File: src/rtl/mdio_master.sv
// Clause-22 MDIO management master: serialises one read or write frame per
// accepted command, generating MDC from clk_200m by a HALF_DIV divider.
module mdio_master #(
  parameter int HALF_DIV     = 40,
  parameter int PREAMBLE_LEN = 32
) (
  input  logic        clk_200m,
  input  logic        rst_200m,
  input  logic        cmd_valid,
  output logic        cmd_ready,
  input  logic        cmd_write,
  input  logic [4:0]  cmd_phy_addr,
  input  logic [4:0]  cmd_reg_addr,
  input  logic [15:0] cmd_wdata,
  output logic        rsp_valid,
  output logic [15:0] rsp_rdata,
  output logic        rsp_err,
  output logic        busy,
  output logic        mdc,
  output logic        mdio_out,
  output logic        mdio_oen,
  input  logic        mdio_in
);

  localparam int DIV_W = $clog2(2 * HALF_DIV);
  localparam logic [DIV_W-1:0] DIV_RISE = DIV_W'(HALF_DIV);
  localparam logic [DIV_W-1:0] DIV_LAST = DIV_W'(2 * HALF_DIV - 1);
  localparam logic [4:0] PRE_LAST = (PREAMBLE_LEN > 0) ? 5'(PREAMBLE_LEN - 1) : 5'd0;

  typedef enum logic [2:0] {
    S_IDLE,
    S_PRE,
    S_CMD,
    S_TA,
    S_DATA,
    S_DONE
  } state_t;

  state_t           state, state_n, follow;
  logic [DIV_W-1:0] div_cnt, div_n;
  logic [4:0]       bit_cnt, bit_n, last_idx;
  logic             bit_end, in_frame_n;
  logic             is_write, ta_err, mdc_q;
  logic [31:0]      tx_shift;
  logic [15:0]      rx_shift;

  assign bit_end   = (div_cnt == DIV_LAST);
  assign cmd_ready = (state == S_IDLE);
  assign busy      = (state != S_IDLE);
  assign rsp_valid = (state == S_DONE);
  assign mdc       = mdc_q;

  always_comb begin
    state_n  = state;
    div_n    = div_cnt;
    bit_n    = bit_cnt;
    last_idx = 5'd15;
    follow   = S_DONE;
    case (state)
      S_PRE:   begin last_idx = PRE_LAST; follow = S_CMD;  end
      S_CMD:   begin last_idx = 5'd13;    follow = S_TA;   end
      S_TA:    begin last_idx = 5'd1;     follow = S_DATA; end
      default: begin last_idx = 5'd15;    follow = S_DONE; end
    endcase

    case (state)
      S_IDLE: begin
        div_n = '0;
        bit_n = '0;
        if (cmd_valid) state_n = (PREAMBLE_LEN == 0) ? S_CMD : S_PRE;
      end
      S_PRE, S_CMD, S_TA, S_DATA: begin
        if (bit_end) begin
          div_n = '0;
          if (bit_cnt == last_idx) begin
            bit_n   = '0;
            state_n = follow;
          end else begin
            bit_n = bit_cnt + 5'd1;
          end
        end else begin
          div_n = div_cnt + DIV_W'(1);
        end
      end
      default: begin
        state_n = S_IDLE;
        div_n   = '0;
        bit_n   = '0;
      end
    endcase

    in_frame_n = (state_n == S_PRE) || (state_n == S_CMD) ||
                 (state_n == S_TA)  || (state_n == S_DATA);
  end

  // Pad drive: on reads the master lets go of MDIO from the first TA bit onward
  always_comb begin
    mdio_out = 1'b1;
    mdio_oen = 1'b1;
    case (state)
      S_PRE: mdio_oen = 1'b0;
      S_CMD: begin
        mdio_out = tx_shift[31];
        mdio_oen = 1'b0;
      end
      S_TA, S_DATA: begin
        if (is_write) begin
          mdio_out = tx_shift[31];
          mdio_oen = 1'b0;
        end
      end
      default: ;
    endcase
  end

  always_ff @(posedge clk_200m) begin
    if (rst_200m) begin
      state     <= S_IDLE;
      div_cnt   <= '0;
      bit_cnt   <= '0;
      mdc_q     <= 1'b0;
      is_write  <= 1'b0;
      ta_err    <= 1'b0;
      tx_shift  <= '0;
      rx_shift  <= '0;
      rsp_rdata <= '0;
      rsp_err   <= 1'b0;
    end else begin
      state   <= state_n;
      div_cnt <= div_n;
      bit_cnt <= bit_n;
      // MDC is registered from the next-state view so it never glitches
      mdc_q   <= in_frame_n && (div_n >= DIV_RISE);

      if (state == S_IDLE && cmd_valid) begin
        is_write <= cmd_write;
        tx_shift <= {2'b01, (cmd_write ? 2'b01 : 2'b10), cmd_phy_addr,
                     cmd_reg_addr, 2'b10, cmd_wdata};
      end else if ((state == S_CMD || state == S_TA || state == S_DATA) && bit_end) begin
        tx_shift <= {tx_shift[30:0], 1'b0};
      end

      if (!is_write && div_cnt == DIV_RISE) begin
        if (state == S_TA && bit_cnt == 5'd1) ta_err <= mdio_in;
        else if (state == S_DATA) rx_shift <= {rx_shift[14:0], mdio_in};
      end

      if (state == S_DATA && state_n == S_DONE) begin
        rsp_err <= !is_write && ta_err;
        if (!is_write) rsp_rdata <= rx_shift;
      end
    end
  end

endmodule

File: config.mk
export PLATFORM = ihp-sg13g2
export DESIGN_NAME = mdio_master
export DESIGN_NICKNAME = d
export VERILOG_FILES = /design/src/rtl/mdio_master.sv
export SDC_FILE = /design/constraint.sdc
export NUM_CORES = 1
export LEC_CHECK = 0
export BUFFER_PORTS_ARGS = -buffer_cell sg13g2_buf_4
export CAP_MARGIN = 20
export CORE_UTILIZATION = 45
export CTS_CLUSTER_SIZE = 8
export DETAILED_ROUTE_END_ITERATION = 10
export PLACE_DENSITY = 0.68
export SYNTH_ARGS = -nofsm -noshare
export SYNTH_HDL_FRONTEND = slang
export SYNTH_SLANG_ARGS = --single-unit
File: constraint.sdc
create_clock -name clk_200m -period 1.34 [get_ports clk_200m]
set_clock_uncertainty 0.2 [all_clocks]
set_input_delay 0.268 -clock clk_200m [delete_from_list [all_inputs] [get_ports clk_200m]]
set_output_delay 0.268 -clock clk_200m [all_outputs]
set_load 0.05 [all_outputs]
==> impl_metrics.csv, run 1 <==
group,metric,value,unit
outcome,status,"finished, violations left",
outcome,violations,"fanout limit, setup timing",
worst_hold_path,hp-start,"cmd_valid",
layout,fill_cells,736,
layout,final_common_cell,"tiehi",
floorplanning,die_h,166,µm
cts,insertion_delay,340,ps
synthesis,synth_flop_cell,"dfrbpq_1",
floorplanning,tapCellCount,0,
setup_path,crit_arrival,1080,ps
synthesis,seq_area_frac_synth,0.525,
sta,slew_headroom,0.903,
setup_path,worstPathRequired,870,ps
layout,fin_nets,757,
setup_path,r2r_slack,-150,ps
detailed_routing,first_pass_iters,4,
floorplanning,die-area,0.0276,mm²
worst_hold_path,hold_class,"input pin to flip-flop",
sta,min_period,1540,ps
sta,finalHoldViolCount,0,
sta,slew_violations,0,
setup_path,reg2regPathDepth,9,
place,io_buffers,53,
sta,drv_fanout,1,
worst_hold_path,min_to,"state[0]",
cts,clk_pin_slew,30,ps
setup_path,timing.rr.end,"bit_cnt[3]",
sta,period_share,1.15,
power_and_ir_drop,power.leakage,419,nW
synthesis,yosys_warnings,1,
detailed_routing,num_vias,4007,
synthesis,ys_ff_latch,83,
cts,htreeDepth,4,
sta,final.setup.worst_slack,-204,ps
cts,cts.sinks,83,
sta,final-setup-viol-count,79,
detailed_routing,drt-vias-per-instance,5.42,
synthesis,synthCells,449,
cts,cts_buffers,17,
global_route,track_usage,0.0779,
synthesis,synthDistinctLibCells,36,
place,dpl.hpwl,11100,µm
power_and_ir_drop,powerDensity,470,mW/mm²
setup_path,start_kind,"flip-flop",
layout,area_growth_syn_to_layout,52.4,%
floorplanning,io_pins,54,
cts,cts-root-buf,"buf_4",
detailed_routing,antenna_left,0,
layout,final_cell_mix,"tiehi (83), dfrbpq_1 (79), buf_1 (69)",
setup_path,path_class,"flip-flop to output port",
place,gp_routability_congestion,0.482,
sta,rsz0062_at_grt,"true",
floorplanning,start_util,0.461,
detailed_routing,drc,0,
worst_hold_path,whs_path_depth,5,
setup_path,cp-end-kind,"output port",
global_route,overflow,0,
detailed_routing,finalWirelength,16000,µm
setup_path,worstPathMaxFanout,4,
layout,diodes,0,
layout,postLayoutCoreUtil,0.703,
global_route,antenna_found_initial,0,
synthesis,yosys.area.top_type,"dfrbpq_1",
cts,cts_tree,"built",
run,maxCapViolCount,0,
global_route,grt_pass1_vias,4139,
cts,clockBufferDepth,2,
synthesis,netlist.area_leader.share,0.525,
detailed_routing,drt_iter0_drc,226,
synthesis,syn_avg_cell_area,17.2,µm²
sta,max_slew.worst_pin.slew,242,ps
floorplanning,die_x,166,µm
detailed_routing,routedWlPerCell,21.7,µm
floorplanning,num_rows,34,
global_route,grt_pass1_wl,25500,µm
sta,fmaxAchievable,0.648,GHz
global_route,grt_max_degree,17,
floorplanning,core_area,0.0168,mm²
setup_path,worstReg2RegStart,"state[0]",
layout,drive_gt1_frac,0.342,
power_and_ir_drop,ir_drop,10500,µV
synthesis,synth_area_leaders,"dfrbpq_1 (53%), a21oi_1 (8.4%), nand2_1 (6.4%)",
synthesis,synthesis.area,0.00774,mm²
power_and_ir_drop,power,5.54,mW
-- where the power goes --
| part | internal (mW) | switching, mW |
|---|---|---|
| Clock | 0.946 | 0.690 |
| Sequential | 3.42 | 0.0261 |
| Combinational | 0.271 | 0.193 |
| Total | 4.63 | 0.909 |
-- cells in the mapped netlist, types with 2 or more instances --
library cell,instances
a21oi_1,72
buf_1,7
nand4_1,23
a22oi_1,31
nand3_1,5
nor2b_1,15
nor4_1,2
buf_4,12
and3_2,2
nor2b_2,2
nand2b_1,9
nor3_1,12
xor2_1,2
buf_8,12
a21o_1,5
nor2_1,14
nand3b_1,2
and3_1,2
nand2_1,68
inv_1,8
o21ai_1,22
and2_1,8
mux2_1,5
or2_1,4
xnor2_1,5
a21oi_2,2
dfrbpq_1,83
buf_2,7
-- sequential cells by signal, indices dropped and copies added (netlist names) --
signal,count
bit_cnt,5
rsp_err,1
is_write,1
state,3
mdc,1
div_cnt,7
rsp_rdata,16
ta_err,1
tx_shift,32
rx_shift,16
-- layer usage --
metal,part of all wire,GRT usage,wire (µm)
Metal5,0.00031,0,5
Metal3,0.40,0.113,6420
Metal2,0.56,0.207,9030
Metal4,0.037,0.00230,589
-- final cells by class --
cell class              count  area (µm²)  area share
clock buffers              19         406      0.0345
clock inverters            13        70.8     0.00600
inverters                   8        45.4     0.00385
multi-input cells         318        3470       0.295
flip-flops and latches     83        4070       0.345
tie cells                  83         602      0.0511
repair buffers            215        3120       0.265
-- critical path, stage by stage (launching register included) --
cell	delay, ps
dfrbpq_2	210
buf_8	90
buf_16	70
xor2_1	100
a22oi_1	140
buf_8	130
-- kinds of logic after synthesis --
kind of cell,after synthesis,share of synthesized area
buffers and inverters,47,0.0853
flip-flops,83,0.525
other,1,0.000938
multiplexers,5,0.0117
AND/OR/NAND/NOR,173,0.196
XOR/XNOR,7,0.0131
AO/OA/AOI/OAI,133,0.167
-- repair_timing --
action | 4_1_cts | 5_1_grt
pin swaps | 39 | 70
setup endpoints to repair | 70 | 83
hold buffers | 29 | 0
gates cloned | 0 | 0
setup buffers | 24 | 13
resized for setup | 53 | 89
endpoints found under the hold margin | 33 | 0
-- how the worst max path moves through the flow --
stage,from,to
final,state[0],mdio_oen
after global routing,state[0],mdio_oen
after CTS,state[0],mdio_oen
after detailed placement,state[2],tx_shift[17]
after global placement,state[0],rsp_rdata[6]
after floorplan,state[1],tx_shift[28]
-- stage by stage --
stage | hold slack, ps | TNS, ps | worst slack (ps) | std cells | area (µm²)
4_1_cts | 68.2 | -5510 | -203 | 731 | 11100
3_5_place_dp | 91.0 | -6030 | -240 | 647 | 9670
3_3_place_gp | 85.1 | -442 | -39.2 | 645 | 9650
5_1_grt | 86.6 | -13010 | -281 | 739 | 11800
2_1_floorplan | 77.8 | -2350 | -83.8 | 531 | 8460
6_report | 94.7 | -6970 | -204 | 739 | 11800
Note: power is estimated with default switching activity, not from simulation.
==> inputs of run 2 (changes only) <==
--- a/config.mk
+++ b/config.mk
@@ -5,12 +5,13 @@
 export SDC_FILE = /design/constraint.sdc
 export NUM_CORES = 1
 export LEC_CHECK = 0
+export ABC_AREA = 1
 export BUFFER_PORTS_ARGS = -buffer_cell sg13g2_buf_4
 export CAP_MARGIN = 20
 export CORE_UTILIZATION = 45
 export CTS_CLUSTER_SIZE = 8
 export DETAILED_ROUTE_END_ITERATION = 10
-export PLACE_DENSITY = 0.68
+export PLACE_DENSITY = 0.69
 export SYNTH_ARGS = -nofsm -noshare
 export SYNTH_HDL_FRONTEND = slang
 export SYNTH_SLANG_ARGS = --single-unit
==> run 2 against run 1 <==
  * The flow still finishes with violations (fanout limit, setup timing)
  * Non-clock buffer count shrank 13
  * Count of clock-buffer cells in the layout unchanged
  * Sequential share of layout area rose by 2.8 points
  * Critical path type unchanged
  * Utilization shrank 0.80 points
  * Worst setup slack worse by 89 ps
  * Fmax down 5.4%
  * Final cell count is 0.95% lower
  * Design area decreased by 7.6%
  * Register-to-register slack got worse by 110 ps
  * Sequential cell count is the same
  * Largest cell class unchanged
  * Critical path depth rose by 5
  * Area after synthesis shrank 7.1%
==> impl_metrics.csv, run 2 <==
group,metric,value,unit
synthesis,synthCells,442,
global_route,antenna_found_initial,0,
place,dpl.hpwl,9960,µm
layout,post_layout_nonfiller_instances,732,
worst_hold_path,min_to,"is_write",
worst_hold_path,hp-start,"cmd_valid",
synthesis,synthDistinctLibCells,29,
setup_path,reg2regPathDepth,14,
synthesis,yosys-top-cells-count,"dfrbpq_1 (83), nand2_1 (68), a21oi_1 (49)",
cts,cts_tree,"built",
synthesis,netlist.area_leader.share,0.565,
detailed_routing,drc,0,
outcome,violations,"fanout limit, setup timing",
cts,cts_buffers,17,
global_route,grt_pass1_vias,3818,
run,maxCapViolCount,0,
setup_path,r2r_slack,-260,ps
synthesis,yosysMostFrequentCell,"dfrbpq_1",
layout,reg_top3,"tx_shift (32), rsp_rdata (16), rx_shift (16)",
sta,final-setup-viol-count,48,
outcome,status,"finished, violations left",
setup_path,cp-end-kind,"output port",
synthesis,synth_flop_cell,"dfrbpq_1",
floorplanning,num_rows,33,
layout,top_register,"tx_shift",
synthesis,seq_area_frac_synth,0.565,
place,gp_routability_congestion,0.484,
setup_path,worstPathRequired,870,ps
global_route,overflow,0,
sta,rsz0062_at_grt,"true",
cts,clk_pin_slew,40,ps
power_and_ir_drop,switchingPower,892,µW
cts,cts-root-buf,"buf_4",
power_and_ir_drop,ir_drop,5740,µV
worst_hold_path,whs_path_depth,5,
floorplanning,core_area,0.0157,mm²
setup_path,path_buf_inv,6,
layout,fin_nets,750,
sta,fmaxAchievable,0.612,GHz
floorplanning,tapCellCount,0,
setup_path,crit_cells,10,
setup_path,path_cells,"inv_4 -> nor3_2 -> inv_2 -> buf_2 -> nand2_2 -> buf_2 -> nand2_2 -> buf_2 -> nand2_2 -> buf_8",
setup_path,timing.rr.end,"rsp_rdata[10]",
power_and_ir_drop,p_sw_frac,0.163,
power_and_ir_drop,seq_power_share,0.630,
cts,insertion_delay,340,ps
synthesis,yosys_warnings,1,
sta,period_share,1.22,
sta,final.setup.worst_slack,-293,ps
detailed_routing,first_pass_iters,4,
place,pre_cts_ws,-211,ps
synthesis,synthesis.area,0.00720,mm²
setup_path,cp_top_family,"buffers and inverters",
sta,finalHoldViolCount,0,
global_route,grt_max_degree,17,
setup_path,path_class,"flip-flop to output port",
floorplanning,die_x,161,µm
setup_path,crit_slowest_cell,"dfrbpq_2",
detailed_routing,routedWlPerCell,19.1,µm
synthesis,yosys.area.top_type,"dfrbpq_1",
floorplanning,start_util,0.459,
power_and_ir_drop,p_int,4.58,mW
layout,area_growth_syn_to_layout,51.5,%
setup_path,start_kind,"flip-flop",
floorplanning,die-area,0.0261,mm²
sta,min_period,1630,ps
power_and_ir_drop,powerDensity,502,mW/mm²
sta,slew_headroom,0.912,
setup_path,worstReg2RegStart,"state[1]",
layout,final_cell_mix,"tiehi (83), dfrbpq_1 (78), buf_1 (73)",
place,dp_cells,655,
sta,drv_fanout,1,
setup_path,crit_arrival,1170,ps
worst_hold_path,hold_class,"input pin to flip-flop",
cts,clockBufferDepth,2,
layout,drive_gt1_frac,0.281,
detailed_routing,finalWirelength,14000,µm
detailed_routing,drt-vias-per-instance,5.07,
place,io_buffers,53,
power_and_ir_drop,p_comb_frac,0.073,
layout,diodes,0,
setup_path,worst_path_largest_cell_delay,200,ps
sta,max_slew.worst_pin.slew,221,ps
layout,final_common_cell,"tiehi",
floorplanning,io_pins,54,
global_route,track_usage,0.0760,
synthesis,syn_avg_cell_area,16.3,µm²
floorplanning,die_h,161,µm
cts,htreeDepth,4,
synthesis,synth_area_leaders,"dfrbpq_1 (57%), nand2_1 (6.9%), a21oi_1 (6.2%)",
detailed_routing,num_vias,3710,
layout,largest_register_ffs,32,
detailed_routing,antenna_left,0,
power_and_ir_drop,p_clk_frac,0.297,
power_and_ir_drop,power.leakage,385,nW
synthesis,ys_ff_latch,83,
cts,cts.sinks,83,
setup_path,worstPathMaxFanout,4,
detailed_routing,drt_iter0_drc,178,
sta,slew_violations,0,
global_route,grt_pass1_wl,23100,µm
run 2: final cells by class:
type	instances	area, µm²
Tie cell	83	602
Clock buffer	19	406
Clock inverter	13	70.8
Timing Repair Buffer	202	2600
Inverter	44	276
Multi-Input combinational cell	288	2870
Sequential cell	83	4080
Fill cell	737	4780
run 2: worst reg2reg max path: cells and delay by family (launching register included):
family        cells  stage delay (ps)
flops             1              220
buf+inv           3              310
simple gates     11              740
run 2: cell families (layout without fill, tap and decap cells):
logic type / after synthesis / after routing / share of synthesized area
AOI/OAI and AO/OA: 101 / 101 / 0.137
xor gates and xnor gates: 2 / 2 / 0.00403
buffers and inverters: 70 / 278 / 0.0683
DFF: 83 / 83 / 0.565
other: 1 / 83 / 0.00101
and+or+nand+nor: 185 / 185 / 0.225
run 2: routing by layer:
layer   global-route usage  vias to the layer above  wire length (µm)
Metal2               0.209                     1584              8010
Metal5                   0                        -                 0
Metal4             0.00192                        0               468
Metal1                   -                     2037                 -
Metal3               0.106                       89              5490
run 2: worst max path at each step:
| stage | slack (ps) | to | start |
|---|---|---|---|
| final | -290 | mdio_oen | state[2] |
| after global routing | -400 | mdio_oen | state[2] |
| after CTS | -280 | mdio_out | state[2] |
| after detailed placement | -210 | rsp_rdata[10] | state[1] |
| after global placement | -200 | rsp_rdata[12] | state[1] |
| after floorplan | -140 | rsp_rdata[10] | div_cnt[1] |
run 2: per-stage QoR:
stage	cell area [µm²]	total power, mW	hold slack (ps)	TNS (ps)	utilization
after detailed placement	9310	3.77	88.1	-7270	0.593
after floorplan	7900	3.63	47.0	-2110	-
after global placement	9310	3.76	79.3	-6130	0.593
after global routing	10900	5.66	29.6	-13110	0.695
final	10900	5.47	30.9	-7080	0.695
after CTS	10600	5.47	32.8	-6930	0.675
run 2: timing repair:
action,in CTS,in global routing
hold endpoints to repair,35,0
gates resized for setup,48,58
setup endpoints to repair,69,84
cloned,0,0
hold buffers,29,0
setup buffers,12,5
pin swaps,8,20
run 2: power by group through the flow:
stage | registers (mW) | logic (mW) | clock network, mW
global placement | 3.48 | 0.286 | 0
global route | 3.44 | 0.438 | 1.78
finish | 3.44 | 0.400 | 1.62
detailed placement | 3.48 | 0.289 | 0
CTS | 3.44 | 0.369 | 1.66
floorplan | 3.47 | 0.159 | 0
==> inputs of run 3 (changes only) <==
--- a/config.mk
+++ b/config.mk
@@ -8,10 +8,13 @@
 export ABC_AREA = 1
 export BUFFER_PORTS_ARGS = -buffer_cell sg13g2_buf_4
 export CAP_MARGIN = 20
+export CORE_MARGIN = 24
 export CORE_UTILIZATION = 45
+export CTS_BUF_LIST = sg13g2_buf_8
 export CTS_CLUSTER_SIZE = 8
 export DETAILED_ROUTE_END_ITERATION = 10
 export PLACE_DENSITY = 0.69
+export SKIP_LAST_GASP = 1
 export SYNTH_ARGS = -nofsm -noshare
 export SYNTH_HDL_FRONTEND = slang
 export SYNTH_SLANG_ARGS = --single-unit
==> run 3 against run 2 <==
  * The flow still finishes with violations (fanout limit, setup timing)
  * Sequential cell count did not move
  * Worst setup slack got worse by 34 ps
  * Critical path depth rose by 4
  * Die area rose by 17%
  * Critical path type is now flip-flop to flip-flop
  * Critical endpoint is now rsp_rdata[0]
==> impl_metrics.csv, run 3 (synthesis gave the netlist of run 2 again) <==
group,metric,value,unit
setup_path,start_kind,"flip-flop",
setup_path,reg2regPathDepth,14,
layout,final_common_cell,"tiehi",
place,io_buffers,53,
outcome,violations,"fanout limit, setup timing",
sta,max_slew.worst_pin.slew,259,ps
setup_path,timing.rr.end,"rsp_rdata[0]",
layout,postLayoutCoreUtil,0.712,
layout,top_register,"tx_shift",
detailed_routing,top_layer_used,"Metal4",
detailed_routing,finalWirelength,15000,µm
detailed_routing,routedWlPerCell,21.1,µm
sta,final-setup-viol-count,63,
floorplanning,io_pins,54,
detailed_routing,wl_metal3,6160,µm
layout,area_growth_syn_to_layout,51.0,%
global_route,antenna_found_initial,0,
outcome,status,"finished, violations left",
place,gp_routability_congestion,0.492,
floorplanning,core_area,0.0153,mm²
global_route,grt_pass1_vias,3821,
floorplanning,die_x,174,µm
floorplanning,tapCellCount,0,
place,dpl.hpwl,10500,µm
detailed_routing,drt_iter0_drc,208,
floorplanning,die-area,0.0304,mm²
setup_path,worstReg2RegStart,"state[1]",
sta,min_period,1670,ps
worst_hold_path,whs_path_depth,2,
place,postPlaceCellArea,0.00936,mm²
detailed_routing,route.metal4.wl,395,µm
worst_hold_path,hold_class,"input pin to flip-flop",
global_route,overflow,0,
run,maxCapViolCount,0,
place,pre_cts_ws,-275,ps
setup_path,path_class,"flip-flop to flip-flop",
floorplanning,start_util,0.471,
sta,fmaxAchievable,0.600,GHz
cts,htreeDepth,4,
cts,clockBufferDepth,2,
sta,tns,-12800,ps
worst_hold_path,hp-start,"rst_200m",
setup_path,worstPathMaxFanout,7,
layout,fin_nets,728,
detailed_routing,wl_metal2,8410,µm
cts,cts-root-buf,"buf_8",
setup_path,r2r_slack,-330,ps
detailed_routing,first_pass_iters,4,
floorplanning,die_h,174,µm
detailed_routing,drt-vias-per-instance,5.24,
power_and_ir_drop,power,5.45,mW
layout,drive_gt1_frac,0.377,
floorplanning,num_rows,32,
setup_path,worstPathRequired,1250,ps
power_and_ir_drop,powerDensity,501,mW/mm²
cts,insertion_delay,230,ps
cts,clk_pin_slew,30,ps
setup_path,crit_arrival,1570,ps
detailed_routing,drc,0,
global_route,grt_pass1_wl,23400,µm
power_and_ir_drop,ir_drop,5750,µV
layout,largest_register_ffs,32,
cts,cts_buffers,17,
layout,post_layout_nonfiller_instances,708,
sta,slew_violations,0,
layout,fin_area,0.0109,mm²
sta,drv_fanout,1,
sta,finalHoldViolCount,0,
worst_hold_path,min_to,"state[1]",
detailed_routing,num_vias,3708,
sta,slew_headroom,0.897,
cts,cts.sinks,83,
sta,rsz0062_at_grt,"true",
sta,hold_slack,17.6,ps
place,dp_cells,654,
layout,reg_top3,"tx_shift (32), rsp_rdata (16), rx_shift (16)",
cts,cts_tree,"built",
sta,period_share,1.24,
setup_path,cp-end-kind,"flip-flop",
power_and_ir_drop,power.leakage,364,nW
global_route,track_usage,0.0655,
layout,final_cell_mix,"tiehi (83), dfrbpq_1 (76), buf_1 (66)",
layout,diodes,0,
global_route,grt_max_degree,17,
sta,final.setup.worst_slack,-327,ps
detailed_routing,antenna_left,0,
run 3: final cells by class:
type | count | area (µm²)
fillers | 672 | 4400
clock buffers | 17 | 401
inverters | 44 | 290
multi-input cells | 288 | 3070
tie cells | 83 | 602
repair buffers | 180 | 2350
clock inverters | 13 | 70.8
flip-flops and latches | 83 | 4080
run 3: what timing repair did:
item	4_1_cts	5_1_grt
resized for setup	57	114
pin swaps	18	43
hold buffers	0	0
setup endpoints to repair	68	87
setup buffers	17	19
run 3: where the power goes:
group          internal [mW]  switching, mW
combinational          0.175          0.197
sequential              3.42         0.0263
clock                  0.953          0.673
run 3: critical path, cell delays in order, from the launching register on:
cell	delay, ps
dfrbpq_2	210
buf_2	90
nor2_2	50
nand2_2	60
nand2_1	60
nand2_2	50
nor2_2	100
nand2_2	90
nand2_2	50
and2_2	130
nand3_1	120
buf_8	130
buf_8	80
nand2b_1	30
nor2b_2	100
run 3: layer usage:
layer,up-vias,global-route usage
Metal5,-,0
Metal4,0,0.00174
Metal3,79,0.102
Metal2,1645,0.166
Metal1,1984,-
run 3: worst max path at each step:
stage | startpoint | endpoint | slack (ps) | cells past startpoint
6_report | state[1] | rsp_rdata[0] | -330 | 14
5_1_grt | state[1] | rsp_rdata[4] | -400 | 14
4_1_cts | state[2] | mdio_out | -230 | 8
3_5_place_dp | state[1] | rsp_rdata[0] | -270 | 13
3_3_place_gp | state[1] | rsp_rdata[6] | -210 | 13
2_1_floorplan | div_cnt[1] | rsp_rdata[10] | -140 | 14
